## src/rtl/cistern_level_monitor.sv

```systemverilog
// cistern_level_monitor: synchronises, debounces and decodes thermometer-coded float switches
// into a binary level with fault flagging. Alarm logic is built only with CISTERN_LEVEL_ALARM_EN.
module cistern_level_monitor #(
  parameter int N_FLOAT    = 8,
  parameter int DEB_CYCLES = 16,
  parameter int LOW_LVL    = 2,
  parameter int HIGH_LVL   = 7,
  parameter int HYST       = 1,
  localparam int LW        = $clog2(N_FLOAT + 1)
) (
  input  logic               clk,
  input  logic               rst,
  input  logic [N_FLOAT-1:0] floater,
  input  logic               fault_clr,
  output logic [LW-1:0]      level,
  output logic               level_valid,
  output logic               level_chg,
  output logic               fault,
  output logic               fault_sticky,
  output logic               low_alarm,
  output logic               high_alarm
);

  localparam int CW = $clog2(DEB_CYCLES + 1);
  localparam logic [CW-1:0] CNT_MAX  = CW'(DEB_CYCLES);
  localparam logic [CW-1:0] CNT_LAST = CW'(DEB_CYCLES - 1);

  typedef enum logic [1:0] {
    ST_INIT   = 2'd0,
    ST_NORMAL = 2'd1,
    ST_FAULT  = 2'd2
  } state_t;

  logic [N_FLOAT-1:0] r_sync1;
  logic [N_FLOAT-1:0] r_s;
  logic [N_FLOAT-1:0] r_cand;
  logic [CW-1:0]      r_cnt;
  state_t             r_state;
  logic [LW-1:0]      r_level;
  logic               r_level_valid;
  logic               r_level_chg;
  logic               r_fault_sticky;

  logic               w_commit;
  logic               w_is_thermo;
  logic [LW-1:0]      w_k;

  always_ff @(posedge clk or posedge rst) begin
    if (rst) begin
      r_sync1 <= '0;
      r_s     <= '0;
    end else begin
      r_sync1 <= floater;
      r_s     <= r_sync1;
    end
  end

  // cnt saturates at DEB_CYCLES, so the DEB_CYCLES-1 -> DEB_CYCLES step happens once per candidate.
  always_ff @(posedge clk or posedge rst) begin
    if (rst) begin
      r_cand <= '0;
      r_cnt  <= '0;
    end else if (r_s != r_cand) begin
      r_cand <= r_s;
      r_cnt  <= '0;
    end else if (r_cnt != CNT_MAX) begin
      r_cnt <= r_cnt + CW'(1);
    end
  end

  assign w_commit    = (r_s == r_cand) && (r_cnt == CNT_LAST);
  assign w_is_thermo = ((r_cand & (r_cand + N_FLOAT'(1))) == '0);

  always_comb begin
    w_k = '0;
    for (int i = 0; i < N_FLOAT; i++) begin
      w_k = w_k + LW'(r_cand[i]);
    end
  end

  always_ff @(posedge clk or posedge rst) begin
    if (rst) begin
      r_state        <= ST_INIT;
      r_level        <= '0;
      r_level_valid  <= 1'b0;
      r_level_chg    <= 1'b0;
      r_fault_sticky <= 1'b0;
    end else begin
      r_level_chg <= 1'b0;
      if (w_commit) begin
        if (w_is_thermo) begin
          r_state       <= ST_NORMAL;
          r_level       <= w_k;
          r_level_valid <= 1'b1;
          // The first accepted level always announces itself, even when it equals the reset value.
          r_level_chg   <= !r_level_valid || (w_k != r_level);
        end else begin
          r_state <= ST_FAULT;
        end
      end
      if (w_commit && !w_is_thermo) begin
        r_fault_sticky <= 1'b1;
      end else if (fault_clr) begin
        r_fault_sticky <= 1'b0;
      end
    end
  end

  assign level        = r_level;
  assign level_valid  = r_level_valid;
  assign level_chg    = r_level_chg;
  assign fault        = (r_state == ST_FAULT);
  assign fault_sticky = r_fault_sticky;

`ifdef CISTERN_LEVEL_ALARM_EN
  logic        r_low_alarm;
  logic        r_high_alarm;
  logic [31:0] w_k_ext;

  assign w_k_ext = {{(32 - LW){1'b0}}, w_k};

  always_ff @(posedge clk or posedge rst) begin
    if (rst) begin
      r_low_alarm  <= 1'b0;
      r_high_alarm <= 1'b0;
    end else if (w_commit && w_is_thermo) begin
      if (w_k_ext <= 32'(LOW_LVL)) begin
        r_low_alarm <= 1'b1;
      end else if (w_k_ext >= 32'(LOW_LVL + HYST)) begin
        r_low_alarm <= 1'b0;
      end
      if (w_k_ext >= 32'(HIGH_LVL)) begin
        r_high_alarm <= 1'b1;
      end else if (w_k_ext <= 32'(HIGH_LVL - HYST)) begin
        r_high_alarm <= 1'b0;
      end
    end
  end

  assign low_alarm  = r_low_alarm;
  assign high_alarm = r_high_alarm;
`else
  logic [31:0] w_unused_alarm_cfg;
  assign w_unused_alarm_cfg = 32'(LOW_LVL) ^ 32'(HIGH_LVL) ^ 32'(HYST);
  assign low_alarm  = 1'b0;
  assign high_alarm = 1'b0;
`endif

endmodule

```

## config.mk

```make
export PLATFORM = asap7
export DESIGN_NAME = cistern_level_monitor
export DESIGN_NICKNAME = d
export VERILOG_FILES = /design/src/rtl/cistern_level_monitor.sv
export SDC_FILE = /design/constraint.sdc
export NUM_CORES = 1
export LEC_CHECK = 0
export ABC_AREA = 1
export BUFFER_PORTS_ARGS = -buffer_cell BUFx2_ASAP7_75t_R
export CAP_MARGIN = 20
export CORE_MARGIN = 2
export CORE_UTILIZATION = 58
export CORNER = TC
export CTS_CLUSTER_SIZE = 24
export DETAILED_ROUTE_END_ITERATION = 10
export GPL_TIMING_DRIVEN = 0
export PLACE_DENSITY = 0.8
export SETUP_SLACK_MARGIN = 50.0
export SYNTH_ARGS = -nofsm -noshare
export SYNTH_HDL_FRONTEND = slang
export SYNTH_SLANG_ARGS = --single-unit
```

## constraint.sdc

```tcl
# times in ps, capacitances in fF
create_clock -name clk -period 520 [get_ports clk]
set_clock_uncertainty 5 [all_clocks]
set_input_delay 0 -clock clk [delete_from_list [all_inputs] [get_ports clk]]
set_output_delay 0 -clock clk [all_outputs]
set_load 1 [all_outputs]
```

==> impl_metrics.csv, run 1 <==
group,metric,value,unit
worst_hold_path,hp-class,"input port to flop",
power_and_ir_drop,p_sw,54.2,uW
layout,n_antenna_cell,0,
placed_design,io_buffer_count,18,
setup_path,crit_fanout,3,
sta,tightest_slew,72.2,ps
drt,drtIter0Drc,27,
drt,wirelength,480,microns
logic_synthesis,synth_warnings,1,
drt,top_layer,"M5",
setup_path,rr_worst_depth,10,
setup_path,crit-reg2reg-launch,"r_cand[3]",
setup_path,cp-startpoint,"r_cand[3]",
power_and_ir_drop,netSwitchingFraction,35.7,%
setup_path,reg2reg_slack,44,ps
floorplan,start_util,60.0,%
clocking,cts_tree,"built",
run,drv_cap,0,
clocking,numCtsBuffers,5,
sta,rsz0062_at_grt,"true",
global_routing,grt_pass1_wl,725,microns
drt,routed-wl-m3,295,microns
setup_path,crit_arrival,506,ps
global_routing,grt_overflow,0,
clocking,clk_pin_slew,39,ps
setup_path,rr_endpoint,"level_chg",
sta,finalHoldViolations,0,
placed_design,place.gp.congestion,0.539,
logic_synthesis,synth_top_cell_area_share,56.2,%
setup_path,worstPathRequired,550,ps
logic_synthesis,synth_area_leader_cell,"DFFASRHQNx1",
drt,drc,0,
placed_design,hpwl,292,microns
worst_hold_path,whs_endpoint,"r_sync1[1]",
global_routing,grt_max_degree,39,
drt,routed-wl-m4,40,microns
layout,drive_above_1_share,41.2,%
clocking,cts-root-buf,"BUFx2",
logic_synthesis,synth_area,25.6,sq um
drt,avgViaCountPerCell,5.18,
logic_synthesis,synth_cells,155,
floorplan,rows,24,
logic_synthesis,synthSimpleGateAreaFrac,13.2,%
logic_synthesis,ys_seq_elements,38,
logic_synthesis,synth_comb_area_leader,"simple AND/OR/NAND/NOR gates",
placed_design,dpl.cell_count,259,
global_routing,grt_usage,5.00,%
global_routing,grt_pass1_vias,1620,
logic_synthesis,synth_area_leaders,"DFFASRHQNx1, INVx1, OAI21x1",
power_and_ir_drop,seq_power_share,42.4,%
drt,dr.pass1.iters,4,
sta,finalCritPeriodShare,91.5,%
logic_synthesis,synth_adder_area_share,2.39,%
logic_synthesis,ys_types,30,
setup_path,slowest_delay,76,ps
drt,route.vias.total,1685,
logic_synthesis,synth_compound_area_share,10.2,%
power_and_ir_drop,clkPwrFrac,28.7,%
floorplan,chipWidth,10.6,microns
sta,slew_viol_final,0,
sta,finalSetupViolations,0,
power_and_ir_drop,irDropWorstVdd,0.00115,V
power_and_ir_drop,leakage,0.0235,uW
setup_path,path_cells,"INVx3, FAx1, FAx1, FAx1, OR2x4, OR3x1, XOR2x2, OAI21x1, NOR2x1, AOI21x1",
sta,fmax,2100,MHz
floorplan,io_pins,21,
floorplan,dieArea,113,sq um
setup_path,path_class,"flop to flop",
power_and_ir_drop,power_density,4310,mW/mm^2
drt,m2_length,135,microns
sta,fin_crit,476,ps
worst_hold_path,holdPathStages,5,
setup_path,critPathSlowestCell,"DFFASRHQNx1",
floorplan,die_h,10.6,microns
logic_synthesis,synth_xor_area_share,9.61,%
worst_hold_path,min_from,"floater[1]",
power_and_ir_drop,pwr-share-comb,28.9,%
logic_synthesis,synth_area_per_cell,0.165,sq um
sta,slew_headroom,77.4,%
power_and_ir_drop,intPower,97.8,uW
clocking,h-tree-depth,2,
layout,final_cells,325,
setup_path,startpoint_type,"flop",
drt,wire_per_inst,1.48,microns
logic_synthesis,ys_seq_area_share,56.2,%
setup_path,crit_top_cell,"FAx1",
power_and_ir_drop,p_total,152,uW
drt,ant_nets,0,
clocking,clk_path_buf_depth,2,
status,status,"finished, final reports clean",
setup_path,end_kind,"flop",
clocking,cts_sinks,38,
sta,setup-tns-final,0,ps
floorplan,coreArea,42.7,sq um
clocking,insertion_delay,54,ps
layout,nNetsFinal,290,
layout,area_growth,37.6,%
-- state kept, by name, indices dropped and copies added, names as in the netlist --
register / count
level_chg: 1
r_cnt: 5
r_s: 8
r_sync1: 8
fault_sticky: 1
r_cand: 8
level_valid: 1
r_state: 2
level: 4
-- per-layer routing --
metal	GRT usage [%]	up-vias
M7	0	-
M6	0	0
M5	1.36	0
M4	2.44	14
M3	11.5	94
M2	8.78	934
M1	-	643
-- stage by stage --
| stage | util (%) | worst slack [ps] | instance area [sq um] | hold WS, ps |
|---|---|---|---|---|
| after floorplan | - | 58.5 | 27.3 | -15.4 |
| after global placement | 70.3 | 33.9 | 30.0 | 0.390 |
| after detailed placement | 70.3 | 26.3 | 30.0 | 0.522 |
| after CTS | 78.9 | 31.8 | 33.7 | 0.142 |
| after global routing | 82.6 | 23.6 | 35.3 | 2.03 |
| final | 82.6 | 44.3 | 35.3 | 3.22 |
-- cell type report --
class,count,area [sq um]
Sequential cell,38,14.4
Fill cell,172,7.42
Buffer,2,0.146
Timing Repair Buffer,76,5.95
Tie cell,40,1.75
Clock buffer,5,0.365
Multi-Input combinational cell,72,9.07
Tap cell,48,1.40
Inverter,41,1.94
Clock inverter,3,0.248
-- cells in the mapped netlist --
| library cell | n |
|---|---|
| DFFASRHQNx1 | 38 |
| INVx1 | 37 |
| OAI21x1 | 13 |
| NOR2x1 | 8 |
| NAND2x1 | 6 |
| XNOR2x2 | 6 |
| XOR2x2 | 5 |
| AND3x1 | 4 |
| NAND2x2 | 4 |
| XOR2x1 | 4 |
| AO21x1 | 3 |
| AOI21x1 | 3 |
| FAx1 | 3 |
| AND2x2 | 2 |
| BUFx2 | 2 |
| INVx2 | 2 |
| NOR2x2 | 2 |
| AO21x2 | 1 |
| AO221x1 | 1 |
| AO22x1 | 1 |
| INVx3 | 1 |
| INVx6 | 1 |
| NAND3x1 | 1 |
| NAND3x2 | 1 |
| OA21x2 | 1 |
| OR2x4 | 1 |
| OR3x1 | 1 |
| OR4x1 | 1 |
| TIEHIx1 | 1 |
| TIELOx1 | 1 |
-- kinds of logic (layout without fill, tap and decap cells) --
family / count (synthesis) / count (layout)
xor+xnor: 15 / 15
fa+ha+maj: 3 / 3
compound gates: 23 / 23
simple gates: 31 / 31
other cells: 2 / 40
flops: 38 / 38
buf+inv: 43 / 127
-- what timing repair did --
action	in CTS	in global routing
setup endpoints to repair	1	3
hold buffers	36	10
pin swaps	7	4
endpoints found under the hold margin	9	44
setup buffers	5	5
gates resized for setup	0	1
-- critical path, delay by kind of cell, from the launching register on --
family | cells | cell delay (ps)
compound gates | 2 | 21
xor+xnor | 1 | 32
fa+ha+maj | 3 | 210
buf+inv | 1 | 17
flops | 1 | 76
simple gates | 3 | 93
-- layout by cell type (no fill, tap or decap), drive strengths merged --
cell / count
NOR2: 10
OAI21: 13
AND3: 4
OA21: 1
TIEHI: 38
OR3: 1
OR2: 1
XNOR2: 6
BUF: 83
AO221: 1
NAND2: 10
OR4: 1
AOI21: 3
INV: 44
AND2: 2
DFFASRHQN: 38
FA: 3
TIELO: 2
AO22: 1
XOR2: 9
NAND3: 2
AO21: 4
-- power by group through the flow --
| stage | Combinational (uW) | Sequential, uW | Clock (uW) |
|---|---|---|---|
| after floorplan | 28.8 | 66.4 | 0 |
| after global placement | 31.3 | 66.6 | 0 |
| after detailed placement | 32.0 | 66.7 | 0 |
| after CTS | 39.4 | 64.6 | 43.2 |
| after global routing | 46.0 | 64.6 | 46.2 |
| final | 44.0 | 64.4 | 43.6 |
-- how the worst max path moves through the flow --
stage,to,slack [ps],cells after the start
after floorplan,level_chg,58,10
after global routing,level_chg,24,10
after detailed placement,level_chg,26,10
after global placement,level_chg,34,10
after CTS,level_chg,32,10
final,level_chg,44,10
Power figures use the tool's default switching activity.
==> run 2: changes to the inputs <==
--- a/config.mk
+++ b/config.mk
@@ -9,12 +9,12 @@
 export BUFFER_PORTS_ARGS = -buffer_cell BUFx2_ASAP7_75t_R
 export CAP_MARGIN = 20
 export CORE_MARGIN = 2
-export CORE_UTILIZATION = 58
+export CORE_UTILIZATION = 40
 export CORNER = TC
+export CTS_BUF_LIST = BUFx16f_ASAP7_75t_R
 export CTS_CLUSTER_SIZE = 24
 export DETAILED_ROUTE_END_ITERATION = 10
 export GPL_TIMING_DRIVEN = 0
-export PLACE_DENSITY = 0.8
 export SETUP_SLACK_MARGIN = 50.0
 export SYNTH_ARGS = -nofsm -noshare
 export SYNTH_HDL_FRONTEND = slang
==> run 2 against run 1 <==
Effect of this change: sequential share of layout area shrank 0.10 points; combinational power decreased by 10%; cell area is 0.25% higher; setup slack worse by 4.2 ps; critical path depth is the same; worst hold slack improved by 3.7 ps; sequential power grew 2%; critical path type unchanged; largest cell class unchanged.
==> impl_metrics.csv, run 2 (synthesis results as in run 1) <==
group,metric,value,unit
power_and_ir_drop,leakage,0.0243,uW
sta,layout_setup_ws,40.1,ps
setup_path,crit_end,"level_chg",
setup_path,startpoint_type,"flop",
clocking,clk_path_buf_depth,2,
sta,finalHoldViolations,0,
power_and_ir_drop,power_density,5930,mW/mm^2
floorplan,chipWidth,12.0,microns
clocking,insertion_delay,40,ps
floorplan,die_h,12.0,microns
clocking,cts_sinks,38,
layout,nNetsFinal,272,
layout,fillerInstances,319,
power_and_ir_drop,irDropWorstVdd,0.00189,V
setup_path,path_class,"flop to flop",
placed_design,place.gp.congestion,0.542,
layout,register_area,14.4,sq um
floorplan,io_pins,21,
sta,slew_headroom,72.2,%
setup_path,crit_arrival,495,ps
drt,route.vias.total,1481,
floorplan,dieArea,144,sq um
setup_path,end_kind,"flop",
global_routing,grt_usage,3.43,%
sta,finalCritPeriodShare,92.3,%
drt,wirelength,362,microns
layout,n_antenna_cell,0,
clocking,clk_pin_slew,10,ps
global_routing,grt_overflow,0,
drt,wire_per_inst,1.14,microns
floorplan,coreArea,62.2,sq um
sta,slew_viol_final,0,
setup_path,worstPathRequired,535,ps
run,drv_cap,0,
layout,final_common_cell,"BUFx2",
placed_design,pre_cts_ws,29.3,ps
clocking,h-tree-depth,2,
floorplan,rows,29,
drt,avgViaCountPerCell,4.67,
sta,setup-tns-final,0,ps
global_routing,grt_max_degree,17,
clocking,cts-root-buf,"BUFx16f",
drt,dr.pass1.iters,2,
layout,drive_above_1_share,36.7,%
sta,fin_crit,480,ps
setup_path,cp-startpoint,"r_cand[3]",
setup_path,rr_worst_depth,10,
drt,drc,0,
floorplan,start_util,41.2,%
setup_path,reg2reg_slack,40,ps
global_routing,grt_pass1_vias,1477,
layout,area_growth,37.9,%
status,status,"finished, final reports clean",
global_routing,grt_pass1_wl,656,microns
sta,finalSetupViolations,0,
placed_design,hpwl,272,microns
clocking,numCtsBuffers,5,
sta,fmax,2080,MHz
worst_hold_path,hp-class,"input port to asynchronous set/reset pin",
clocking,cts_tree,"built",
drt,drtIter0Drc,50,
layout,top_regs,"r_cand x8, r_s x8, r_sync1 x8",
clocking,ctsResizeCount,0,
placed_design,io_buffer_count,18,
sta,tightest_slew,89.1,ps
setup_path,crit_fanout,3,
setup_path,rr_endpoint,"level_chg",
layout,multi_input_area,9.07,sq um
setup_path,crit-reg2reg-launch,"r_cand[3]",
sta,rsz0062_at_grt,"true",
drt,ant_nets,0,
layout,most-common-layout-cells,"BUFx2, DFFASRHQNx1, TIEHIx1",
==> run 2: changes by cell type in the layout (fill, tap and decap cells not counted), sizes merged <==
cell / before / now
BUF: 83 / 65
==> run 2: report_power, final <==
part	leakage (uW)	internal (uW)	switching [uW]
logic	0.0152	20.2	19.4
registers	0.00629	63.2	2.22
clock network	0.00276	68.2	36.5
==> run 2: metal layers <==
metal	routed length [microns]	up-vias	track usage (%)
M7	0	-	0
M6	0	0	0
M5	11	0	1.33
M4	35	10	2.24
M3	183	50	6.76
M2	131	812	6.50
M1	-	609	-
==> run 2: per-stage QoR <==
stage / cells / util, % / hold WS, ps / power (uW) / area, sq um
floorplan: 193 / - / -15.4 / 95.3 / 27.3
global placement: 269 / 48.7 / 0.398 / 98.2 / 30.3
detailed placement: 271 / 49.3 / 0.500 / 99.4 / 30.6
CTS: 316 / 56.7 / 6.00 / 211 / 35.3
global route: 317 / 56.9 / 7.08 / 217 / 35.4
finish: 317 / 56.9 / 6.96 / 210 / 35.4
==> run 2: worst max-delay path, stage by stage, from the launching register on <==
cell         delay [ps]
DFFASRHQNx1          66
INVx3                16
FAx1                 68
FAx1                 81
FAx1                 77
OR2x4                41
OR3x1                38
XOR2x2               32
OAI21x1               9
NOR2x1               14
AOI21x1              12
==> run 2: repair_timing <==
| action | in CTS | in global routing |
|---|---|---|
| pin swaps | 8 | 4 |
| endpoints found under the hold margin | 17 | 0 |
| setup endpoints to repair | 1 | 2 |
| hold buffers | 29 | 0 |
| setup buffers | 8 | 1 |
==> run 2: worst min path at each step <==
stage / from / endpoint / slack [ps] / cells after the start
after floorplan: floater[0] / r_sync1[0] / -15 / 0
after global placement: floater[1] / r_sync1[1] / 0.4 / 1
after detailed placement: floater[1] / r_sync1[1] / 0.5 / 1
after CTS: floater[6] / r_sync1[6] / 6 / 4
after global routing: floater[5] / r_sync1[5] / 7 / 4
final: rst / r_sync1[2] / 7 / 4
==> run 2: final cells by class <==
type                    count  share of cell area [%]
clock inverters             3                   0.577
multi-input cells          72                    25.6
plain buffers               2                   0.412
repair buffers             58                    12.9
flip-flops and latches     38                    40.7
inverters                  41                    5.44
well taps                  58                    4.78
tie cells                  40                    4.95
clock buffers               5                    4.54
==> run 3: changes to the inputs <==
--- a/config.mk
+++ b/config.mk
@@ -8,6 +8,7 @@
 export ABC_AREA = 1
 export BUFFER_PORTS_ARGS = -buffer_cell BUFx2_ASAP7_75t_R
 export CAP_MARGIN = 20
+export CORE_ASPECT_RATIO = 0.9
 export CORE_MARGIN = 2
 export CORE_UTILIZATION = 40
 export CORNER = TC
@@ -19,3 +20,4 @@
 export SYNTH_ARGS = -nofsm -noshare
 export SYNTH_HDL_FRONTEND = slang
 export SYNTH_SLANG_ARGS = --single-unit
+export TNS_END_PERCENT = 100
==> run 3 against run 2 <==
Effect of this change: core utilization up 0.94 points; register-to-register slack better by 25 ps; flip-flop and latch count unchanged; count of clock-buffer cells in the layout unchanged; setup slack better by 25 ps; sequential power about the same; global-route usage up 0.11 points; routed wire length up 4.1%; critical endpoint unchanged; highest routed layer unchanged.
==> impl_metrics.csv, run 3 (synthesis results as in run 1) <==
group,metric,value,unit
sta,tightest_slew,88.9,ps
floorplan,die_h,11.6,microns
floorplan,rows,27,
setup_path,path_class,"flop to flop",
layout,fillerInstances,324,
drt,dr.pass1.iters,4,
floorplan,chipWidth,12.4,microns
global_routing,grt_overflow,0,
drt,route.vias.total,1507,
sta,slew_headroom,72.2,%
layout,final_common_cell,"BUFx2",
clocking,ctsResizeCount,0,
placed_design,hpwl,281,microns
power_and_ir_drop,intPower,153,uW
layout,register_area,14.4,sq um
layout,most-common-layout-cells,"BUFx2, DFFASRHQNx1, TIEHIx1",
drt,routed-wl-m4,39,microns
drt,ant_nets,0,
sta,layout_setup_ws,64.8,ps
placed_design,io_buffer_count,18,
layout,nNetsFinal,272,
global_routing,grt_max_degree,17,
floorplan,dieArea,144,sq um
power_and_ir_drop,leakage,0.0244,uW
worst_hold_path,hp-class,"input port to asynchronous set/reset pin",
placed_design,pre_cts_ws,26.7,ps
setup_path,crit-reg2reg-launch,"r_cand[0]",
power_and_ir_drop,clkPwrFrac,50.3,%
power_and_ir_drop,power_density,6040,mW/mm^2
sta,fin_crit,455,ps
placed_design,place.gp.congestion,0.531,
drt,routed-wl-m3,191,microns
clocking,clk_path_buf_depth,2,
setup_path,worstPathRequired,535,ps
drt,wirelength,377,microns
floorplan,coreArea,61.0,sq um
run,drv_cap,0,
power_and_ir_drop,netSwitchingFraction,28.2,%
layout,multi_input_area,9.07,sq um
global_routing,grt_pass1_vias,1520,
layout,drive_above_1_share,36.7,%
layout,n_antenna_cell,0,
power_and_ir_drop,irDropWorstVdd,0.00217,V
sta,slew_viol_final,0,
setup_path,rr_endpoint,"level_chg",
power_and_ir_drop,seq_power_share,30.7,%
drt,drtIter0Drc,28,
drt,m2_length,135,microns
placed_design,dpl.cell_count,267,
status,status,"finished, final reports clean",
drt,wire_per_inst,1.20,microns
clocking,cts-root-buf,"BUFx16f",
clocking,insertion_delay,41,ps
clocking,numCtsBuffers,5,
placed_design,postPlaceCellArea,30.5,sq um
drt,top_layer,"M5",
power_and_ir_drop,p_sw,60.0,uW
setup_path,rr_worst_depth,10,
clocking,cts_tree,"built",
sta,fmax,2200,MHz
layout,final_cells,313,
setup_path,reg2reg_slack,65,ps
clocking,cts_sinks,38,
setup_path,end_kind,"flop",
layout,utilization,57.8,%
setup_path,startpoint_type,"flop",
layout,area_growth,37.7,%
sta,finalHoldViolations,0,
global_routing,grt_usage,3.53,%
layout,final_area,35.3,sq um
global_routing,grt_pass1_wl,662,microns
setup_path,crit_fanout,3,
sta,setup-tns-final,0,ps
clocking,clk_pin_slew,11,ps
floorplan,io_pins,21,
sta,finalSetupViolations,0,
setup_path,crit_arrival,470,ps
power_and_ir_drop,pwr-share-comb,19.0,%
layout,top_regs,"r_cand x8, r_s x8, r_sync1 x8",
clocking,h-tree-depth,2,
sta,rsz0062_at_grt,"false",
sta,finalCritPeriodShare,87.5,%
drt,avgViaCountPerCell,4.81,
drt,drc,0,
floorplan,start_util,42.0,%
-- run 3: changes by cell type in the layout (fill, tap and decap cells not counted) --
cell	change
INVx3	+1
INVx4	+1
INVx2	-2
-- run 3: layout make-up --
class                      count  share of cell area, %
clock buffer                   5                   4.55
sequential                    38                   40.8
clock inverter                 3                  0.702
buffer                         2                  0.413
timing repair buffer          58                   12.9
tie                           40                   4.96
inverter                      41                   5.45
multi-input combinational     72                   25.7
tap                           54                   4.46
-- run 3: what timing repair did --
item,CTS,global route
endpoints found under the hold margin,17,0
endpoints found under the setup margin,1,1
pin swaps,8,3
setup buffers,6,3
hold buffers,29,0
-- run 3: per-layer routing --
metal	up-vias	GRT usage (%)
M1	607	-
M2	838	6.77
M6	0	0
M5	0	1.16
M3	53	7.18
M7	-	0
M4	9	2.17
-- run 3: through the flow --
stage                     hold WS, ps  power [uW]
after floorplan                 -15.4        95.3
after global placement          0.390        98.3
after detailed placement        0.529        99.4
after CTS                        6.13         213
after global routing             6.64         219
final                            6.31         213
-- run 3: how the worst max path moves through the flow --
stage	cells after the start	from	slack [ps]	to
after CTS	10	r_cand[0]	40	level_chg
after detailed placement	10	r_cand[0]	27	level_chg
after global placement	10	r_cand[0]	27	level_chg
after global routing	10	r_cand[0]	50	level_chg
final	10	r_cand[0]	65	level_chg
after floorplan	10	r_cand[0]	58	level_chg
-- run 3: critical path, cell delays in order, from the launching register on --
cell,delay (ps)
DFFASRHQNx1,64
INVx1,21
FAx1,60
FAx1,71
FAx1,65
OR2x4,41
OR3x1,40
XOR2x2,32
OAI21x1,9
NOR2x1,14
AOI21x1,13
-- run 3: power groups by stage --
stage / clock network [uW] / registers, uW / logic [uW]
after CTS: 108 / 65.6 / 39.4
after detailed placement: 0 / 66.7 / 32.7
final: 107 / 65.4 / 40.5
after floorplan: 0 / 66.4 / 28.8
after global routing: 111 / 65.7 / 42.6
after global placement: 0 / 66.7 / 31.6
